This run uses the ASAP7 PDK with modified .lib files. The gates' delay, capacitance and power values were changed, so the results differ from those of the original ASAP7. The other PDK files (.lef, .gds, wire RC) are unchanged.

## src/rtl/elevator_car_controller_pkg.sv

```systemverilog
// Shared definitions for the elevator car controller.
// Holds direction codes, door levels, floor bounds, FSM state encoding
// and small helpers that build floor-indexed request masks.
package elevator_car_controller_pkg;

  localparam logic [1:0] STOP   = 2'b00;
  localparam logic [1:0] UP     = 2'b10;
  localparam logic [1:0] DOWN   = 2'b01;
  localparam logic [1:0] UPDOWN = 2'b11;

  localparam logic ON  = 1'b1;
  localparam logic OFF = 1'b0;

  localparam logic [2:0] FLOOR_MIN = 3'd1;
  localparam logic [2:0] FLOOR_MAX = 3'd7;

  typedef enum logic [1:0] {
    IDLE = 2'd0,
    MOVE = 2'd1,
    DOOR = 2'd2
  } state_t;

  // Floors strictly above f, as a 7-bit floor vector (bit f-1 = floor f).
  function automatic logic [6:0] mask_above(input logic [2:0] f);
    return 7'h7F << f;
  endfunction

  // Floors strictly below f.
  function automatic logic [6:0] mask_below(input logic [2:0] f);
    return (7'h01 << (f - 3'd1)) - 7'h01;
  endfunction

  // Both hall-call bits (UP, DOWN) of floor f in the 14-bit hall map.
  function automatic logic [13:0] hall_mask(input logic [2:0] f);
    return 14'h0003 << {f - 3'd1, 1'b0};
  endfunction

endpackage

```

## src/rtl/elevator_car_controller_car_timer.sv

```systemverilog
// car_timer: loadable 4-bit down-counter.
// Ports: clk, rst (async, active-high), load (load load_val), en (count
// down while non-zero), load_val, done (count has reached zero).
module car_timer (
  input  logic       clk,
  input  logic       rst,
  input  logic       load,
  input  logic       en,
  input  logic [3:0] load_val,
  output logic       done
);

  logic [3:0] count;

  always_ff @(posedge clk or posedge rst) begin
    if (rst) begin
      count <= 4'd0;
    end else if (load) begin
      count <= load_val;
    end else if (en && (count != 4'd0)) begin
      count <= count - 4'd1;
    end
  end

  assign done = (count == 4'd0);

endmodule

```

## src/rtl/elevator_car_controller.sv

```systemverilog
// elevator_car_controller: single-car controller for floors 1..7.
// Ports: clk, reset (async, active-high), assignedButton (hall calls from
// the dispatcher, bit 2f-2 = UP at f, bit 2f-1 = DOWN at f), cabinButton
// (cabin floor-select pulses), currentFloor, direction (STOP/UP/DOWN),
// doorOpen, servedButton (one-cycle pulse of answered hall calls).
module elevator_car_controller
  import elevator_car_controller_pkg::*;
#(
  parameter int TRAVEL_CYCLES = 4,
  parameter int DOOR_CYCLES   = 3
) (
  input  logic        clk,
  input  logic        reset,
  input  logic [13:0] assignedButton,
  input  logic [6:0]  cabinButton,
  output logic [2:0]  currentFloor,
  output logic [1:0]  direction,
  output logic        doorOpen,
  output logic [13:0] servedButton
);

  // Timers hold N-1 so that done marks the last cycle of an N-cycle interval.
  localparam logic [3:0] TRAV_LOAD = 4'(TRAVEL_CYCLES - 1);
  localparam logic [3:0] DOOR_LOAD = 4'(DOOR_CYCLES - 1);

  state_t      state, state_n;
  logic [2:0]  floor_n, door_floor, step_floor, fi, si, di;
  logic [1:0]  move_dir, dir_n, door_seen, seen_n, hall_at;
  logic [6:0]  cab_latch, cab_n, cab_req, hall_up, hall_dn, pend;
  logic [13:0] served_n;
  logic        pend_at, above_any, below_any, beyond, match, at_end, stop_here;
  logic        go_up, go_dn, enter_door;
  logic        trav_load, trav_en, trav_done, door_load, door_en, door_done;

  car_timer u_travel (
    .clk(clk), .rst(reset), .load(trav_load), .en(trav_en),
    .load_val(TRAV_LOAD), .done(trav_done)
  );

  car_timer u_door (
    .clk(clk), .rst(reset), .load(door_load), .en(door_en),
    .load_val(DOOR_LOAD), .done(door_done)
  );

  // Request scans: raw cabin pulses count immediately so a press in the
  // same cycle as a floor step takes part in that step's stop decision.
  always_comb begin
    for (int i = 0; i < 7; i++) begin
      hall_up[i] = assignedButton[2*i];
      hall_dn[i] = assignedButton[2*i+1];
    end
  end

  assign cab_req   = cab_latch | cabinButton;
  assign pend      = hall_up | hall_dn | cab_req;
  assign fi        = currentFloor - 3'd1;
  assign pend_at   = pend[fi];
  assign hall_at   = {hall_dn[fi], hall_up[fi]};
  assign above_any = |(pend & mask_above(currentFloor));
  assign below_any = |(pend & mask_below(currentFloor));

  // Floor reached at the end of the current travel interval (saturating).
  always_comb begin
    step_floor = currentFloor;
    if (move_dir == UP) begin
      if (currentFloor != FLOOR_MAX) step_floor = currentFloor + 3'd1;
    end else if (currentFloor != FLOOR_MIN) begin
      step_floor = currentFloor - 3'd1;
    end
  end

  assign si        = step_floor - 3'd1;
  assign beyond    = (move_dir == UP) ? |(pend & mask_above(step_floor))
                                      : |(pend & mask_below(step_floor));
  assign match     = (move_dir == UP) ? hall_up[si] : hall_dn[si];
  assign at_end    = (move_dir == UP) ? (step_floor == FLOOR_MAX)
                                      : (step_floor == FLOOR_MIN);
  assign stop_here = cab_req[si] | match | (pend[si] & ~beyond);

  // Door exit keeps the previous travel direction when it still has work;
  // a door opened from IDLE (move_dir = STOP) prefers above over below.
  assign go_up = (move_dir == DOWN) ? (above_any & ~below_any) : above_any;
  assign go_dn = (move_dir == DOWN) ? below_any : (below_any & ~above_any);

  always_comb begin
    state_n    = state;
    floor_n    = currentFloor;
    dir_n      = move_dir;
    served_n   = '0;
    cab_n      = cab_req;
    seen_n     = door_seen;
    trav_load  = 1'b0;
    trav_en    = 1'b0;
    door_load  = 1'b0;
    door_en    = 1'b0;
    enter_door = 1'b0;
    door_floor = currentFloor;
    unique case (state)
      IDLE: begin
        if (pend_at) begin
          enter_door = 1'b1;
          dir_n      = STOP;
        end else if (above_any) begin
          state_n   = MOVE;
          dir_n     = UP;
          trav_load = 1'b1;
        end else if (below_any) begin
          state_n   = MOVE;
          dir_n     = DOWN;
          trav_load = 1'b1;
        end
      end
      MOVE: begin
        if (trav_done) begin
          floor_n    = step_floor;
          door_floor = step_floor;
          trav_load  = 1'b1;
          if (at_end) begin
            if (pend[si]) enter_door = 1'b1;
            else          state_n    = IDLE;
          end else if (stop_here) begin
            enter_door = 1'b1;
          end
        end else begin
          trav_en = 1'b1;
        end
      end
      DOOR: begin
        // Only a hall bit that rises during the door, or a fresh cabin
        // press for this floor, reopens; a call held since arrival does not.
        if (((hall_at & ~door_seen) != 2'b00) || cabinButton[fi]) begin
          enter_door = 1'b1;
        end else begin
          seen_n = hall_at;
          if (door_done) begin
            if (go_up) begin
              state_n   = MOVE;
              dir_n     = UP;
              trav_load = 1'b1;
            end else if (go_dn) begin
              state_n   = MOVE;
              dir_n     = DOWN;
              trav_load = 1'b1;
            end else begin
              state_n = IDLE;
            end
          end else begin
            door_en = 1'b1;
          end
        end
      end
      default: state_n = IDLE;
    endcase

    if (enter_door) begin
      state_n   = DOOR;
      served_n  = assignedButton & hall_mask(door_floor);
      cab_n[di] = 1'b0;
      seen_n    = {hall_dn[di], hall_up[di]};
      door_load = 1'b1;
    end
  end

  assign di = door_floor - 3'd1;

  always_ff @(posedge clk or posedge reset) begin
    if (reset) begin
      state        <= IDLE;
      currentFloor <= FLOOR_MIN;
      move_dir     <= STOP;
      cab_latch    <= '0;
      servedButton <= '0;
      door_seen    <= 2'b00;
    end else begin
      state        <= state_n;
      currentFloor <= floor_n;
      move_dir     <= dir_n;
      cab_latch    <= cab_n;
      servedButton <= served_n;
      door_seen    <= seen_n;
    end
  end

  assign direction = ((state == MOVE) && (move_dir != UPDOWN)) ? move_dir : STOP;
  assign doorOpen  = (state == DOOR) ? ON : OFF;

endmodule

```

## config.mk

```make
export PLATFORM = asap7
export DESIGN_NAME = elevator_car_controller
export DESIGN_NICKNAME = d
export VERILOG_FILES = /design/src/rtl/elevator_car_controller_pkg.sv /design/src/rtl/elevator_car_controller_car_timer.sv /design/src/rtl/elevator_car_controller.sv
export SDC_FILE = /design/constraint.sdc
export NUM_CORES = 1
export LEC_CHECK = 0
export CAP_MARGIN = 20
export CELL_PAD_IN_SITES_DETAIL_PLACEMENT = 0
export CELL_PAD_IN_SITES_GLOBAL_PLACEMENT = 1
export CORE_MARGIN = 2
export CORE_UTILIZATION = 54
export CORNER = WC
export CTS_BUF_LIST = BUFx16f_ASAP7_75t_R
export DETAILED_ROUTE_END_ITERATION = 8
export DONT_BUFFER_PORTS = 1
export PLACE_DENSITY_LB_ADDON = 0.05
export SYNTH_ARGS = -nofsm -noshare
export SYNTH_HDL_FRONTEND = slang
export SYNTH_SLANG_ARGS = --single-unit
export TNS_END_PERCENT = 5
export WC_NLDM_LIB_FILES = /design/modified/asap7sc7p5t_AO_RVT_SS_nldm_211120.lib /design/modified/asap7sc7p5t_INVBUF_RVT_SS_nldm_220122.lib /design/modified/asap7sc7p5t_OA_RVT_SS_nldm_211120.lib /design/modified/asap7sc7p5t_SIMPLE_RVT_SS_nldm_211120.lib /design/modified/asap7sc7p5t_SEQ_RVT_SS_nldm_220123.lib
```

## constraint.sdc

```tcl
# times in ps, capacitances in fF
create_clock -name clk -period 1219 [get_ports clk]
set_clock_uncertainty 20 [all_clocks]
set_input_delay 365.7 -clock clk [delete_from_list [all_inputs] [get_ports clk]]
set_output_delay 365.7 -clock clk [all_outputs]
set_load 2 [all_outputs]
```

## asap7_excerpts/config.mk

```make
# From asap7/config.mk (excerpt)
# The design's config.mk overrides what is set with ?=.
export DONT_USE_CELLS          = *x1p*_ASAP7* *xp*_ASAP7*
export DONT_USE_CELLS          += SDF* ICG*
export MIN_ROUTING_LAYER       ?= M2
export MIN_CLK_ROUTING_LAYER   ?= M4
export MAX_ROUTING_LAYER       ?= M7
```

## asap7_excerpts/tech.lef

```lef
# From asap7/lef/asap7_tech_1x_201209.lef (excerpt)
LAYER M2
  TYPE ROUTING ;
  DIRECTION HORIZONTAL ;
  WIDTH 0.018 ;
  PITCH 0.045 0.036 ;
END M2
LAYER M3
  TYPE ROUTING ;
  DIRECTION VERTICAL ;
  PITCH 0.036 ;
  WIDTH 0.018 ;
END M3
LAYER M4
  TYPE ROUTING ;
  DIRECTION HORIZONTAL ;
  PITCH 0.048 ;
  WIDTH 0.024 ;
END M4
LAYER M5
  TYPE ROUTING ;
  DIRECTION VERTICAL ;
  PITCH 0.048 ;
  WIDTH 0.024 ;
END M5
LAYER M6
  TYPE ROUTING ;
  DIRECTION HORIZONTAL ;
  PITCH 0.064 ;
  WIDTH 0.032 ;
END M6
LAYER M7
  TYPE ROUTING ;
  DIRECTION VERTICAL ;
  PITCH 0.064 ;
  WIDTH 0.032 ;
  TYPE ROUTING ;
  DIRECTION VERTICAL ;
END M7
# From asap7/lef/asap7sc7p5t_28_R_1x_220121a.lef (excerpt)
SITE asap7sc7p5t
  CLASS CORE ;
  SIZE 0.054 BY 0.270 ;
END asap7sc7p5t
```

## asap7_excerpts/setRC.tcl

```tcl
# From asap7/setRC.tcl (excerpt)
# Resistance in kohm and capacitance in fF, per um of wire. Final timing uses extracted values instead.
set_layer_rc -layer M2 -resistance 4.62311E-02 -capacitance 1.84542E-01
set_layer_rc -layer M3 -resistance 3.63251E-02 -capacitance 1.53955E-01
set_layer_rc -layer M4 -resistance 2.03083E-02 -capacitance 1.89434E-01
set_layer_rc -layer M5 -resistance 1.93005E-02 -capacitance 1.71593E-01
set_layer_rc -layer M6 -resistance 1.18619E-02 -capacitance 1.76146E-01
set_layer_rc -layer M7 -resistance 1.25311E-02 -capacitance 1.47030E-01
set_wire_rc -signal -resistance 3.23151E-02 -capacitance 1.73323E-01
set_wire_rc -clock -resistance 5.13971E-02 -capacitance 1.44549E-01
```

## asap7_excerpts/modified/cells.lib

```liberty
/* modified .lib: these are not the original PDK's values */
/* Excerpt of the modified library that the flow read. Cells: for some kinds of gate, the type with
   the most total area after synthesis of the first run. Some cells of the worst setup path after
   layout of the first run are included. Delay tables are given for some arcs of that path, cut to
   the rows and columns near its slews and loads. Of an arc's conditions, only those that set its
   delay on the path are kept. The other tables are samples, cut to their first index points. Units
   and nominal conditions, the same in each file, are given once. Other cells, attributes and tables
   are omitted. */
/* /design/modified/asap7sc7p5t_AO_RVT_SS_nldm_211120.lib (modified) */
library (asap7sc7p5t_AO_RVT_SS_nldm_211120) {
  delay_model : table_lookup;
  capacitive_load_unit (1,ff);
  leakage_power_unit : "1pW";
  time_unit : "1ps";
  voltage_unit : "1V";
  nom_voltage : 0.63;
  lu_table_template (delay_template_7x7_x1) {
    variable_1 : input_net_transition;
    variable_2 : total_output_net_capacitance;
  }
  power_lut_template (power_template_7x7_x1) {
    variable_1 : input_transition_time;
    variable_2 : total_output_net_capacitance;
  }
  cell (AO21x1_ASAP7_75t_R) {
    area : 0.08748;
    leakage_power () {
      value : 797.785;
    }
    pin (Y) {
      direction : output;
      function : "(A1 * A2) + (B)";
      internal_power () {
        related_pin : "B";
        when : "(!A1 * !A2)";
        rise_power (power_template_7x7_x1) {
          index_1 ("5, 10");
          index_2 ("0.72, 1.44, 2.88");
          values ( \
            "0.0677053, 0.0699263, 0.0716237", \
            "0.0657441, 0.0680511, 0.0699089" \
          );
        }
      }
    }
    pin (A1) {
      direction : input;
      capacitance : 0.637987;
    }
    pin (A2) {
      direction : input;
      capacitance : 0.655032;
    }
    pin (B) {
      direction : input;
      capacitance : 0.656135;
    }
  }
  cell (AO221x1_ASAP7_75t_R) {
    area : 0.1458;
    pin (Y) {
      direction : output;
      function : "(A1 * A2) + (B1 * B2) + (C)";
      timing () {
        related_pin : "C";
        timing_sense : positive_unate;
        timing_type : combinational;
        when : "(A1 * !A2 * B1 * !B2)";
        cell_fall (delay_template_7x7_x1) {
          index_1 ("20, 40, 80");
          index_2 ("2.88, 5.76");
          values ( \
            "51.3089, 64.0613", \
            "54.9441, 67.7014", \
            "61.6993, 74.53" \
          );
        }
      }
    }
    pin (A1) {
      direction : input;
      capacitance : 0.542072;
    }
    pin (A2) {
      direction : input;
      capacitance : 0.501788;
    }
    pin (B1) {
      direction : input;
      capacitance : 0.599733;
    }
    pin (B2) {
      direction : input;
      capacitance : 0.559316;
    }
    pin (C) {
      direction : input;
      capacitance : 0.55539;
    }
  }
}
/* /design/modified/asap7sc7p5t_INVBUF_RVT_SS_nldm_220122.lib (modified) */
library (asap7sc7p5t_INVBUF_RVT_SS_nldm_211120) {
  lu_table_template (delay_template_7x7_x1) {
    variable_1 : input_net_transition;
    variable_2 : total_output_net_capacitance;
  }
  cell (BUFx2_ASAP7_75t_R) {
    area : 0.0729;
    leakage_power () {
      value : 1452.14;
    }
    pin (Y) {
      direction : output;
      function : "A";
    }
    pin (A) {
      direction : input;
      capacitance : 0.49637;
    }
  }
  cell (BUFx3_ASAP7_75t_R) {
    area : 0.08748;
    pin (Y) {
      direction : output;
      function : "A";
      timing () {
        related_pin : "A";
        timing_sense : positive_unate;
        timing_type : combinational;
        cell_rise (delay_template_7x7_x1) {
          index_1 ("10, 20, 40");
          index_2 ("23.04, 46.08");
          values ( \
            "66.3176, 112.211", \
            "69.7796, 115.677", \
            "76.0504, 121.96" \
          );
        }
      }
    }
    pin (A) {
      direction : input;
      capacitance : 0.575953;
    }
  }
  cell (INVx1_ASAP7_75t_R) {
    area : 0.04374;
    leakage_power () {
      value : 608.156;
    }
    pin (Y) {
      direction : output;
      function : "!A";
      timing () {
        related_pin : "A";
        timing_sense : negative_unate;
        timing_type : combinational;
        cell_fall (delay_template_7x7_x1) {
          index_1 ("5, 10, 20");
          index_2 ("1.44, 2.88, 5.76");
          values ( \
            "9.31176, 14.888, 26.0165", \
            "10.78, 16.4091, 27.5273", \
            "13.8106, 19.407, 30.5754" \
          );
        }
      }
    }
    pin (A) {
      direction : input;
      capacitance : 0.578766;
    }
  }
}
/* /design/modified/asap7sc7p5t_OA_RVT_SS_nldm_211120.lib (modified) */
library (asap7sc7p5t_OA_RVT_SS_nldm_211120) {
  lu_table_template (delay_template_7x7_x1) {
    variable_1 : input_net_transition;
    variable_2 : total_output_net_capacitance;
  }
  power_lut_template (power_template_7x7_x1) {
    variable_1 : input_transition_time;
    variable_2 : total_output_net_capacitance;
  }
  cell (OA211x2_ASAP7_75t_R) {
    area : 0.11664;
    pin (Y) {
      direction : output;
      function : "(A1 * B * C) + (A2 * B * C)";
      timing () {
        related_pin : "A2";
        timing_sense : positive_unate;
        timing_type : combinational;
        cell_fall (delay_template_7x7_x1) {
          index_1 ("20, 40");
          index_2 ("1.44, 2.88, 5.76");
          values ( \
            "62.4188, 69.6793, 81.2439", \
            "69.3171, 76.577, 88.1244" \
          );
        }
      }
    }
    pin (A1) {
      direction : input;
      capacitance : 0.457043;
    }
    pin (A2) {
      direction : input;
      capacitance : 0.486217;
    }
    pin (B) {
      direction : input;
      capacitance : 0.368591;
    }
    pin (C) {
      direction : input;
      capacitance : 0.378908;
    }
  }
  cell (OA21x2_ASAP7_75t_R) {
    area : 0.10206;
    leakage_power () {
      value : 1746.98;
    }
    pin (Y) {
      direction : output;
      function : "(A1 * B) + (A2 * B)";
      internal_power () {
        related_pin : "B";
        when : "(!A1 * A2)";
        rise_power (power_template_7x7_x1) {
          index_1 ("5, 10");
          index_2 ("1.44, 2.88");
          values ( \
            "0.0908516, 0.0948427", \
            "0.0895805, 0.0934309" \
          );
        }
      }
    }
    pin (A1) {
      direction : input;
      capacitance : 0.518135;
    }
    pin (A2) {
      direction : input;
      capacitance : 0.548353;
    }
    pin (B) {
      direction : input;
      capacitance : 0.536924;
    }
  }
}
/* /design/modified/asap7sc7p5t_SIMPLE_RVT_SS_nldm_211120.lib (modified) */
library (asap7sc7p5t_SIMPLE_RVT_SS_nldm_211120) {
  lu_table_template (delay_template_7x7_x1) {
    variable_1 : input_net_transition;
    variable_2 : total_output_net_capacitance;
  }
  cell (AND2x2_ASAP7_75t_R) {
    area : 0.08748;
    leakage_power () {
      value : 903.384;
    }
    pin (Y) {
      direction : output;
      function : "(A * B)";
    }
    pin (A) {
      direction : input;
      capacitance : 0.680194;
    }
    pin (B) {
      direction : input;
      capacitance : 0.74539;
    }
  }
  cell (AND4x1_ASAP7_75t_R) {
    area : 0.10206;
    pin (Y) {
      direction : output;
      function : "(A * B * C * D)";
      timing () {
        related_pin : "B";
        timing_sense : positive_unate;
        timing_type : combinational;
        cell_fall (delay_template_7x7_x1) {
          index_1 ("10, 20, 40, 80");
          index_2 ("1.44, 2.88, 5.76, 11.52");
          values ( \
            "26.0665, 33.0286, 46.4289, 72.9592", \
            "29.5556, 36.5253, 49.9333, 76.4638", \
            "35.5943, 42.597, 56.0339, 82.586", \
            "43.7721, 51.0162, 64.5773, 91.1784" \
          );
        }
      }
    }
    pin (A) {
      direction : input;
      capacitance : 0.840653;
    }
    pin (B) {
      direction : input;
      capacitance : 0.77663;
    }
    pin (C) {
      direction : input;
      capacitance : 0.77111;
    }
    pin (D) {
      direction : input;
      capacitance : 0.800251;
    }
  }
  cell (NAND2x1_ASAP7_75t_R) {
    area : 0.08748;
    leakage_power () {
      value : 499.751;
    }
    pin (Y) {
      direction : output;
      function : "(!A) + (!B)";
      timing () {
        related_pin : "A";
        timing_sense : negative_unate;
        timing_type : combinational;
        cell_rise (delay_template_7x7_x1) {
          index_1 ("5, 10");
          index_2 ("0.72, 1.44, 2.88");
          values ( \
            "17.8135, 23.4619, 34.5208", \
            "19.7702, 25.4671, 36.5719" \
          );
        }
      }
    }
    pin (A) {
      direction : input;
      capacitance : 1.15612;
    }
    pin (B) {
      direction : input;
      capacitance : 1.15556;
    }
  }
  cell (NOR2x1_ASAP7_75t_R) {
    area : 0.08748;
    leakage_power () {
      value : 662.74;
    }
    pin (Y) {
      direction : output;
      function : "(!A * !B)";
      timing () {
        related_pin : "A";
        timing_sense : negative_unate;
        timing_type : combinational;
        cell_rise (delay_template_7x7_x1) {
          index_1 ("5, 10, 20");
          index_2 ("0.72, 1.44");
          values ( \
            "14.363, 19.1526", \
            "16.0441, 20.8692", \
            "18.9543, 23.8155" \
          );
        }
      }
    }
    pin (A) {
      direction : input;
      capacitance : 1.25987;
    }
    pin (B) {
      direction : input;
      capacitance : 1.28058;
    }
  }
  cell (OR3x1_ASAP7_75t_R) {
    area : 0.08748;
    leakage_power () {
      value : 636.922;
    }
    pin (Y) {
      direction : output;
      function : "(A) + (B) + (C)";
      timing () {
        related_pin : "A";
        timing_sense : positive_unate;
        timing_type : combinational;
        cell_rise (delay_template_7x7_x1) {
          index_1 ("5, 10, 20");
          index_2 ("0.72, 1.44");
          values ( \
            "15.2081, 19.0609", \
            "16.5868, 20.4586", \
            "19.3364, 23.1875" \
          );
        }
      }
    }
    pin (A) {
      direction : input;
      capacitance : 0.543687;
    }
    pin (B) {
      direction : input;
      capacitance : 0.505794;
    }
    pin (C) {
      direction : input;
      capacitance : 0.50631;
    }
  }
  cell (TIEHIx1_ASAP7_75t_R) {
    area : 0.04374;
    leakage_power () {
      value : 0.936672;
    }
    pin (H) {
      direction : output;
      function : "1";
    }
  }
  cell (XNOR2x2_ASAP7_75t_R) {
    area : 0.16038;
    leakage_power () {
      value : 2197.57;
    }
    pin (Y) {
      direction : output;
      function : "(A * B) + (!A * !B)";
      timing () {
        related_pin : "A";
        timing_sense : positive_unate;
        timing_type : combinational;
        when : "B";
        cell_rise (delay_template_7x7_x1) {
          index_1 ("5, 10, 20");
          index_2 ("1.44, 2.88, 5.76");
          values ( \
            "35.4485, 41.9905, 53.294", \
            "36.9196, 43.464, 54.7686", \
            "39.8191, 46.3515, 57.6596" \
          );
        }
      }
    }
    pin (A) {
      direction : input;
      capacitance : 1.06459;
    }
    pin (B) {
      direction : input;
      capacitance : 1.01337;
    }
  }
}
/* /design/modified/asap7sc7p5t_SEQ_RVT_SS_nldm_220123.lib (modified) */
library (asap7sc7p5t_SEQ_RVT_SS_nldm_220123) {
  lu_table_template (delay_template_7x7) {
    variable_1 : input_net_transition;
    variable_2 : total_output_net_capacitance;
  }
  power_lut_template (passive_power_template_7x1) {
    variable_1 : input_transition_time;
  }
  cell (DFFASRHQNx1_ASAP7_75t_R) {
    area : 0.37908;
    leakage_power () {
      value : 2562.81;
    }
    pin (QN) {
      direction : output;
      function : "IQN";
      timing () {
        related_pin : "CLK";
        timing_sense : non_unate;
        timing_type : rising_edge;
        cell_rise (delay_template_7x7) {
          index_1 ("5, 10, 20");
          index_2 ("0.72, 1.44");
          values ( \
            "63.3453, 70.1752", \
            "64.8926, 71.7348", \
            "68.016, 74.8647" \
          );
        }
      }
    }
    pin (CLK) {
      direction : input;
      capacitance : 0.516439;
      internal_power () {
        when : "(!D * !RESETN * !SETN * !QN)";
        rise_power (passive_power_template_7x1) {
          index_1 ("5, 10, 20");
          values ( \
            "0.178305, 0.176985, 0.174893" \
          );
        }
      }
    }
    pin (D) {
      direction : input;
      capacitance : 0.628095;
    }
    pin (RESETN) {
      direction : input;
      capacitance : 0.83779;
    }
    pin (SETN) {
      direction : input;
      capacitance : 1.22143;
    }
    ff (IQN,IQNN) {
      clear : "!SETN";
      clocked_on : "CLK";
      next_state : "!D";
      preset : "!RESETN";
    }
  }
}
```

Results with the modified .lib:
* Cells and area after synthesis of the first run, for the excerpt's cell types
Cells by type:
- DFFASRHQNx1 | count 38, area 14.405 um^2
- OA21x2 | count 29, area 2.960 um^2
- AO21x1 | count 31, area 2.712 um^2
- OA211x2 | count 22, area 2.566 um^2
- INVx1 | count 56, area 2.449 um^2
- AND2x2 | count 25, area 2.187 um^2
- NAND2x1 | count 18, area 1.575 um^2
- AND4x1 | count 15, area 1.531 um^2
- BUFx2 | count 21, area 1.531 um^2
- OR3x1 | count 16, area 1.400 um^2
- XNOR2x2 | count 5, area 0.802 um^2
- AO221x1 | count 5, area 0.729 um^2
- BUFx3 | count 7, area 0.612 um^2
- NOR2x1 | count 6, area 0.525 um^2
- TIEHIx1 | count 1, area 0.044 um^2
- other types (27) | count 125, area 15.848 um^2
- total | count 420, area 51.876 um^2

* Slew, load and delay along the final worst setup path of the first run
With extracted wires. A load is pins plus wire; the timer also models wire resistance, so a delay can differ from the table's value at that load.
Start of the path: path kind input -> register, arrival at the input port 365.7 ps
Arc by arc:
- INVx1 | pins A->Y, transitions rise->fall, input wire delay 0.3 ps, input transition 0.9 ps, fanout 3, load capacitance 3.02 fF, arc delay 14.0 ps, arrival at the output 380.0 ps
- AND4x1 | pins B->Y, transitions fall->fall, input wire delay 0.2 ps, input transition 27.5 ps, fanout 4, load capacitance 3.05 fF, arc delay 39.3 ps, arrival at the output 419.6 ps
- OA211x2 | pins C->Y, transitions fall->fall, input wire delay 0.6 ps, input transition 35.5 ps, fanout 1, load capacitance 0.73 fF, arc delay 74.8 ps, arrival at the output 494.9 ps
- OA211x2 | pins A2->Y, transitions fall->fall, input wire delay 0.1 ps, input transition 24.5 ps, fanout 1, load capacitance 0.71 fF, arc delay 60.2 ps, arrival at the output 555.3 ps
- AO221x1 | pins C->Y, transitions fall->fall, input wire delay 0.1 ps, input transition 24.7 ps, fanout 3, load capacitance 3.30 fF, arc delay 53.9 ps, arrival at the output 609.3 ps
- AOI211x1 | pins C->Y, transitions fall->rise, input wire delay 0.1 ps, input transition 37.6 ps, fanout 1, load capacitance 0.62 fF, arc delay 20.8 ps, arrival at the output 630.2 ps
- AO221x1 | pins C->Y, transitions rise->rise, input wire delay 0.0 ps, input transition 36.7 ps, fanout 1, load capacitance 0.65 fF, arc delay 29.5 ps, arrival at the output 659.8 ps
- BUFx3 | pins A->Y, transitions rise->rise, input wire delay 0.0 ps, input transition 18.1 ps, fanout 26, load capacitance 26.20 fF, arc delay 68.1 ps, arrival at the output 727.9 ps
- AND5x1 | pins B->Y, transitions rise->rise, input wire delay 14.2 ps, input transition 138.3 ps, fanout 1, load capacitance 0.74 fF, arc delay 76.4 ps, arrival at the output 818.5 ps
End of the path: arrival 818.6 ps, data required time 1220.4 ps, setup slack 401.8 ps

Results with the modified .lib:
==> metrics.txt, run 1 <==
Max-Slew Margin vs Limit 41.5%; Initial Utilization 56.5%; full die area 190 sq um; antenna-violating nets left 0; FF+latch count, synth 38; Mapped Area 51.9 sq um; cts repair resizes 0; Tot GR Track Use 8.18%; total grt overflow 0; WL per Instance 2.63 microns; TritonCTS clock tree done; synth top area cells DFFASRHQNx1 (28%), OA21x2 (5.7%), AO21x1 (5.2%); Max-Cap Viols 0; DPL Wire Length 1030 microns; prevailing post-synth register cell DFFASRHQNx1; Period Utilization, post-route 67.0%; DP Area 53.0 sq um; worst min path class reg2reg; M4 WL 183 microns; ys async rst share 100%; die height 13.8 microns; peak supply drop 1100 uV; area of the multi-input gates 31.9 sq um; Avg Inst Size Synth 0.124 sq um; I/O pins 43; Clock Latency Late Sink 53 ps; PnR worst setup slack 402 ps; DRC viols 0; CP endpoint kind flop; crit path launch type primary input; crit-path max FO 26; Power Density 2450 nW/um^2; Net Sw Frac 50.3%; synth warn 1; initial detailed-routing violation count 134; area leader, netlist DFFASRHQNx1; worst path arrival time 819 ps; Area Overhead vs Synth 5.99%; largest net degree at the start of global routing 39; clock slew at reported path FFs 15 ps; setup TNS 0 ps; Worst Tran Pin Value 187 ps; row count 35; vias per cell 8.37; dpl cells 499; Setup CP Type in2reg; DR vias 4233; minimum clock period 817 ps; Netlist cell types 42; Final Hold Vio Count 0; Fmax 1220 MHz; Nets 459; Post-synth top cells INVx1 (56), DFFASRHQNx1 (38), AO21x1 (31), OA21x2 (29), AND2x2 (25); worst path required time 1220 ps; Seq/Total Area, Yosys 27.8%; first-pass GRT wire length 2000 microns; Post-CTS Hold Buffers 0; Final Util 59.9%; # fillers 534; clock sinks 38; Final Setup Violations 0; clock power share 24.1%; fin area 55.0 sq um; clock tree buffer depth 2; pre-CTS setup slack 356 ps; number of diodes 0; Internal 0.0664 mW; status finished, final reports clean; final std cells w/o fill 506; Pleak 357 nW; Sw Pwr 0.0677 mW; fin. max-slew vios 0; H-Tree Depth 2; root buffer cell BUFx16f; cells after synthesis 420; combinational power share 52.6%; gpl congestion 0.586; vias in the first global route 3663; number of setup buffers added after CTS 0; FF/Latch Area 14.4 sq um; input/output buffers 0; CTS Buf Count 5; M3 wire length 631 microns; power share of the sequential group 23.3%; share of cells above drive strength 1 28.4%; Detailed Route WL 1330 microns; post-synth top area share 27.8%; top-count cell post-synth INVx1; Core ar. 91.9 sq um; Chip Width 13.8 microns; unrepaired setup endpoints after global routing false; routed length on M2 450 microns; Pre-Repair DR Iteration Count 4
[metrics by stage]
| stage | power [mW] | hold WS, ps |
|---|---|---|
| finish | 0.134 | 53.0 |
| global placement | 0.101 | 50.7 |
| floorplan | 0.0977 | 47.7 |
| global route | 0.139 | 56.0 |
| detailed placement | 0.101 | 52.3 |
| CTS | 0.134 | 52.4 |
[worst paths after layout]
kind                       slack, ps            start  cells past startpoint          endpoint
max                              402   cabinButton[4]                      9  servedButton[11]
min reg2reg                       53  u_door.count[3]                      1   u_door.count[3]
max in group asynchronous        762            reset                      2   currentFloor[0]
min                               53  u_door.count[3]                      1   u_door.count[3]
max reg2reg                      411  currentFloor[1]                      9      door_seen[1]
min in group asynchronous        338            reset                      2   servedButton[5]
[placed cells by master, fill, tap and decap left out, types with 8 or more instances in the layout]
cell	instances
AND5x1	9
AOI21x1	8
OR2x2	8
OR4x1	9
OA21x2	29
OR3x1	16
DFFASRHQNx1	38
AND4x1	15
AND3x1	24
AO21x1	31
OAI21x1	12
NAND2x1	18
INVx1	55
OA211x2	22
TIEHIx1	38
AND2x2	25
[power groups by stage]
stage               clock network [mW]  logic (mW)  registers [mW]
floorplan                            0      0.0703          0.0274
global placement                     0      0.0694          0.0314
detailed placement                   0      0.0697          0.0314
CTS                             0.0326      0.0699          0.0312
global route                    0.0338      0.0738          0.0317
finish                          0.0324      0.0708          0.0313
[kinds of logic (layout without fill, tap and decap cells)]
kind of cell | after synthesis | after routing | synth area share [%]
buffers and inverters | 90 | 69 | 10.6
XOR/XNOR | 6 | 6 | 1.88
flip-flops | 38 | 38 | 27.8
other | 1 | 38 | 0.0843
AO/OA/AOI/OAI | 145 | 145 | 34.0
AND/OR/NAND/NOR | 140 | 140 | 25.7
[sequential cells by signal, indices dropped and copies added (netlist names)]
signal          count
state               2
u_travel.count      4
u_door.count        4
move_dir            2
cab_latch           7
currentFloor        3
servedButton       14
door_seen           2
[critical path, stage by stage]
cell and delay [ps]:
INVx1 14, AND4x1 39, OA211x2 75, OA211x2 60, AO221x1 54, AOI211x1 21, AO221x1 30, BUFx3 68
AND5x1 76
[final cells by class]
type / instances / share of cell area [%]
multi-input combinational: 291 / 58.1
inverter: 57 / 4.59
clock buffer: 6 / 3.50
timing repair buffer: 5 / 0.796
sequential: 38 / 26.2
clock inverter: 1 / 0.106
tap: 70 / 3.71
tie: 38 / 3.02
[per-layer routing]
layer	global-route usage (%)	up-vias	share of wire, %
M2	18.0	2304	34
M4	3.00	55	14
M5	2.84	6	5.0
M6	0	0	0
M1	-	1524	-
M3	16.1	344	47
M7	0	-	0
Power figures use the tool's default switching activity.
==> run 2, diff against run 1 <==
--- a/config.mk
+++ b/config.mk
@@ -9,7 +9,7 @@
 export CELL_PAD_IN_SITES_DETAIL_PLACEMENT = 0
 export CELL_PAD_IN_SITES_GLOBAL_PLACEMENT = 1
 export CORE_MARGIN = 2
-export CORE_UTILIZATION = 54
+export CORE_UTILIZATION = 51
 export CORNER = WC
 export CTS_BUF_LIST = BUFx16f_ASAP7_75t_R
 export DETAILED_ROUTE_END_ITERATION = 8
==> constraint.sdc (replaced) <==
# times in ps, capacitances in fF
create_clock -name clk -period 820 [get_ports clk]
set_clock_uncertainty 20 [all_clocks]
set_input_delay 246 -clock clk [delete_from_list [all_inputs] [get_ports clk]]
set_output_delay 246 -clock clk [all_outputs]
set_load 2 [all_outputs]
Results with the modified .lib:
==> metrics.txt, run 2 (synthesis results as in run 1) <==
clock sinks 38 (unchanged); FF-to-FF Start currentFloor[2] (was currentFloor[1]); DPL Wire Length 1030 microns (about the same); Final Setup Violations 0 (unchanged); Max-Slew Margin vs Limit 22.5% (was 41.5%); DRC viols 0 (unchanged); worst path arrival time 732 ps (was 819 ps); TritonCTS clock tree done (unchanged); commonest non-fill, non-tap cells in the layout INVx1 (55), DFFASRHQNx1 (38), TIEHIx1 (38), AO21x1 (31), OA21x2 (29) (unchanged); critical path's most frequent cell OA211x2; r2r setup slk 111 ps (was 411 ps); slowest CP cell DFFASRHQNx1 (was AND5x1); share of cells above drive strength 1 28.8% (was 28.4%); Worst R2R End state[0] (was door_seen[1]); Period Utilization, post-route 86.5%; total grt overflow 0 (unchanged); CP Launch Point currentFloor[2] (was cabinButton[4]); vias in the first global route 3501 (was 3663); peak supply drop 1620 uV (was 1100 uV); number of diodes 0 (unchanged); # fillers 540 (was 534); unrepaired setup endpoints after global routing false (unchanged); WP buf/inv 1 (was 2); Detailed Route WL 1350 microns (was 1330 microns); slowest stage delay, CP 105 ps (was 76 ps); Area Overhead vs Synth 7.33% (was 5.99%); clock tree buffer depth 2 (unchanged); crit path launch type flop (was primary input); input/output buffers 0 (unchanged); PnR worst setup slack 111 ps (was 402 ps); Clock Latency Late Sink 53 ps (about the same); CTS Buf Count 5 (unchanged); status finished, final reports clean (unchanged); Largest register FFs 14 (unchanged); Max-Cap Viols 0 (unchanged); CP endpoint kind flop (unchanged); cts repair resizes 0 (unchanged); Post-CTS Hold Buffers 0 (unchanged); first-pass GRT wire length 1990 microns (was 2000 microns); initial detailed-routing violation count 130 (was 134); clock slew at reported path FFs 17 ps (was 15 ps); Final Hold Vio Count 0 (unchanged); die height 14.1 microns (was 13.8 microns); worst path required time 843 ps (was 1220 ps); Setup CP Type reg2reg (was in2reg); Pre-Repair DR Iteration Count 4 (unchanged); Core ar. 97.1 sq um (was 91.9 sq um); Initial Utilization 53.4% (was 56.5%); WL per Instance 2.64 microns (was 2.63 microns); reg2reg path depth 8 (was 9); Pleak 372 nW (was 357 nW); vias per cell 8.15 (was 8.37); critical path depth 8 (was 9); H-Tree Depth 2 (unchanged); Largest delay share family, worst path compound AO/OA/AOI/OAI gates (unchanged); Biggest register servedButton (unchanged); Tot GR Track Use 7.91% (was 8.18%); full die area 198 sq um (was 190 sq um); DR vias 4158 (was 4233); commonest non-fill, non-tap cell in the layout INVx1 (unchanged); antenna-violating nets left 0 (unchanged); Fmax 1410 MHz; root buffer cell BUFx16f (unchanged); pre-CTS setup slack 85.7 ps (was 356 ps); largest net degree at the start of global routing 39 (unchanged); row count 36 (was 35); I/O pins 43 (unchanged); crit-path max FO 12 (was 26); Nets 460 (was 459); Worst Tran Pin Value 248 ps (was 187 ps); Power Density 3740 nW/um^2 (was 2450 nW/um^2); worst setup path endpoint state[0] (was servedButton[11]); crit-path cells INVx1 > NOR2x1 > OA21x2 > AO33x2 > OA211x2 > AO22x1 > OA211x2 > OA211x2 (was INVx1 > AND4x1 > OA211x2 > OA211x2 > AO221x1 > AOI211x1 > AO221x1 > BUFx3 > AND5x1); setup TNS 0 ps (unchanged); number of setup buffers added after CTS 0 (unchanged); gpl congestion 0.602 (was 0.586); minimum clock period 709 ps; fin. max-slew vios 0 (unchanged); biggest regs servedButton x14, cab_latch x7 (unchanged); Chip Width 14.1 microns (was 13.8 microns); worst min path class reg2reg (unchanged)
[run 2: area by class of cell]
type / count / area (sq um) / share of cell area [%]
multi-input cells: 291 / 31.9 / 57.3
flip-flops and latches: 38 / 14.4 / 25.9
inverters: 57 / 2.52 / 4.53
clock buffers: 7 / 2.25 / 4.03
well taps: 72 / 2.10 / 3.77
tie cells: 38 / 1.66 / 2.99
repair buffers: 6 / 0.700 / 1.26
clock inverters: 1 / 0.117 / 0.209
[run 2: layer usage]
layer | track usage, % | vias to the layer above | routed length, microns
M6 | 0 | 0 | 0
M3 | 14.9 | 280 | 615
M1 | - | 1526 | -
M7 | 0 | - | 0
M5 | 2.64 | 0 | 68
M4 | 2.32 | 46 | 146
M2 | 18.9 | 2306 | 516
[run 2: worst min path at each step]
stage / depth (start not counted) / end / slack, ps / startpoint
floorplan: 1 / u_door.count[3] / 48 / u_door.count[3]
global placement: 1 / u_door.count[3] / 51 / u_door.count[3]
detailed placement: 1 / u_door.count[3] / 51 / u_door.count[3]
CTS: 1 / u_door.count[3] / 51 / u_door.count[3]
global route: 1 / u_door.count[3] / 55 / u_door.count[3]
finish: 1 / u_door.count[3] / 50 / u_door.count[3]
[run 2: stage by stage]
stage | cell area (sq um) | total power [mW] | std cells | util [%] | hold WS, ps
2_1_floorplan | 53.5 | 0.145 | 457 | - | 47.7
3_3_place_gp | 53.3 | 0.152 | 502 | 54.9 | 51.0
3_5_place_dp | 53.3 | 0.152 | 502 | 54.9 | 51.2
4_1_cts | 55.7 | 0.208 | 510 | 57.3 | 51.4
5_1_grt | 55.7 | 0.215 | 510 | 57.3 | 54.9
6_report | 55.7 | 0.208 | 510 | 57.3 | 50.5
[run 2: power by group]
part	switching (mW)	internal [mW]
Combinational	0.0709	0.0347
Clock	0.0220	0.0341
Sequential	0.0105	0.0356
==> run 3, diff against run 2 <==
--- a/config.mk
+++ b/config.mk
@@ -8,12 +8,14 @@
 export CAP_MARGIN = 20
 export CELL_PAD_IN_SITES_DETAIL_PLACEMENT = 0
 export CELL_PAD_IN_SITES_GLOBAL_PLACEMENT = 1
+export CORE_ASPECT_RATIO = 1.75
 export CORE_MARGIN = 2
 export CORE_UTILIZATION = 51
 export CORNER = WC
 export CTS_BUF_LIST = BUFx16f_ASAP7_75t_R
 export DETAILED_ROUTE_END_ITERATION = 8
 export DONT_BUFFER_PORTS = 1
+export GPL_ROUTABILITY_DRIVEN = 1
 export PLACE_DENSITY_LB_ADDON = 0.05
 export SYNTH_ARGS = -nofsm -noshare
 export SYNTH_HDL_FRONTEND = slang
Results with the modified .lib:
==> metrics.txt, run 3 (synthesis results as in run 1) <==
status finished, final reports clean (unchanged); clock sinks 38 (unchanged); M4 WL 133 microns (was 146 microns); Power Density 3680 nW/um^2 (was 3740 nW/um^2); Biggest register servedButton (unchanged); row count 48 (was 36); Detailed Route WL 1410 microns (was 1350 microns); clock slew at reported path FFs 15 ps (was 17 ps); unrepaired setup endpoints after global routing false (unchanged); crit path launch type flop (unchanged); antenna-violating nets left 0 (unchanged); number of diodes 0 (unchanged); PnR worst setup slack 92.5 ps (was 111 ps); Fmax 1370 MHz (was 1410 MHz); die height 17.3 microns (was 14.1 microns); Setup CP Type reg2reg (unchanged); FF/Latch Area 14.4 sq um (unchanged); Largest register FFs 14 (unchanged); DPL Wire Length 1120 microns (was 1030 microns); Final Hold Vio Count 0 (unchanged); minimum clock period 727 ps (was 709 ps); worst path arrival time 730 ps (was 732 ps); total grt overflow 0 (unchanged); Area Overhead vs Synth 9.08% (was 7.33%); vias in the first global route 3786 (was 3501); Initial Utilization 52.9% (was 53.4%); biggest regs servedButton x14, cab_latch x7 (unchanged); commonest non-fill, non-tap cell in the layout INVx1 (unchanged); peak supply drop 1160 uV (was 1620 uV); vias per cell 7.86 (was 8.15); Worst Tran Pin Value 197 ps (was 248 ps); cts repair resizes 0 (unchanged); commonest non-fill, non-tap cells in the layout INVx1 (55), DFFASRHQNx1 (38), TIEHIx1 (38), AO21x1 (31), OA21x2 (29) (unchanged); Period Utilization, post-route 88.7% (was 86.5%); share of cells above drive strength 1 29.3% (was 28.8%); clock tree buffer depth 2 (unchanged); CTS Buf Count 5 (unchanged); TritonCTS clock tree done (unchanged); routed length on M2 444 microns (was 516 microns); DRC viols 0 (unchanged); Final Setup Violations 0 (unchanged); fin. max-slew vios 0 (unchanged); largest net degree at the start of global routing 33 (was 39); crit-path max FO 23 (was 12); H-Tree Depth 2 (unchanged); pre-CTS setup slack 85.4 ps (was 85.7 ps); M3 wire length 741 microns (was 615 microns); Pleak 375 nW (was 372 nW); Clock Latency Late Sink 53 ps (about the same); Core ar. 98.0 sq um (was 97.1 sq um); Max-Cap Viols 0 (unchanged); worst path required time 823 ps (was 843 ps); root buffer cell BUFx16f (unchanged); gpl congestion 0.592 (was 0.602); Max-Slew Margin vs Limit 38.4% (was 22.5%); dpl cells 529 (was 502); WL per Instance 2.62 microns (was 2.64 microns); final std cells w/o fill 537 (was 510); first-pass GRT wire length 2100 microns (was 1990 microns); Nets 463 (was 460); CP endpoint kind flop (unchanged); hold slack 51.9 ps (was 50.5 ps); Post-CTS Hold Buffers 0 (unchanged); DR vias 4221 (was 4158); top sig layer M5 (unchanged); initial detailed-routing violation count 137 (was 130); number of setup buffers added after CTS 0 (unchanged); Tot GR Track Use 8.24% (was 7.91%); Chip Width 11.6 microns (was 14.1 microns); input/output buffers 0 (unchanged); Pre-Repair DR Iteration Count 4 (unchanged); # fillers 560 (was 540); worst min path class reg2reg (unchanged); I/O pins 43 (unchanged); area of the multi-input gates 31.9 sq um (unchanged); full die area 202 sq um (was 198 sq um); setup TNS 0 ps (unchanged)
==> run 3: cell types whose count changed in the layout (fill, tap and decap cells not counted), sizes merged <==
cell | before | now
BUF | 13 | 16
==> run 3: worst paths after layout <==
kind	endpoint	depth (start not counted)	from	slack, ps
setup / recovery	servedButton[2]	9	move_dir[1]	93
hold / removal	u_travel.count[3]	1	u_travel.count[3]	52
setup reg to reg	servedButton[2]	9	move_dir[1]	93
hold reg to reg	u_travel.count[3]	1	u_travel.count[3]	52
max in group asynchronous	state[1]	2	reset	490
min in group asynchronous	servedButton[5]	1	reset	174
==> run 3: stage by stage <==
step	util (%)	area (sq um)	power [mW]
after floorplan	-	53.5	0.145
after global placement	55.3	54.2	0.151
after detailed placement	55.3	54.2	0.152
after CTS	57.8	56.6	0.207
after global routing	57.8	56.6	0.215
final	57.8	56.6	0.208
==> run 3: final cells by class <==
class,instances,share of cell area (%)
inverters,57,4.46
well taps,96,4.95
repair buffers,9,1.60
flip-flops and latches,38,25.5
multi-input cells,291,56.4
clock inverters,1,0.206
clock buffers,7,3.97
tie cells,38,2.94
==> run 3: power by group <==
group / switching, mW / total [mW] / internal (mW)
sequential: 0.0108 / 0.0465 / 0.0356
combinational: 0.0711 / 0.106 / 0.0347
clock: 0.0213 / 0.0555 / 0.0341
total: 0.103 / 0.208 / 0.104
==> run 3: routing by layer <==
layer,vias to the layer above,track usage [%]
M4,48,2.82
M1,1533,-
M7,-,0
M6,0,0
M3,285,17.9
M5,0,3.65
M2,2355,15.5
==> run 3: worst max-delay path, cell delays in order, from the launching register on <==
cell and delay [ps]:
DFFASRHQNx1 116, INVx1 52, NAND2x1 107, OA21x2 109, OAI22x1 36, AO221x1 55
AOI211x1 21, AO221x1 48, BUFx6f 54, AND5x1 67
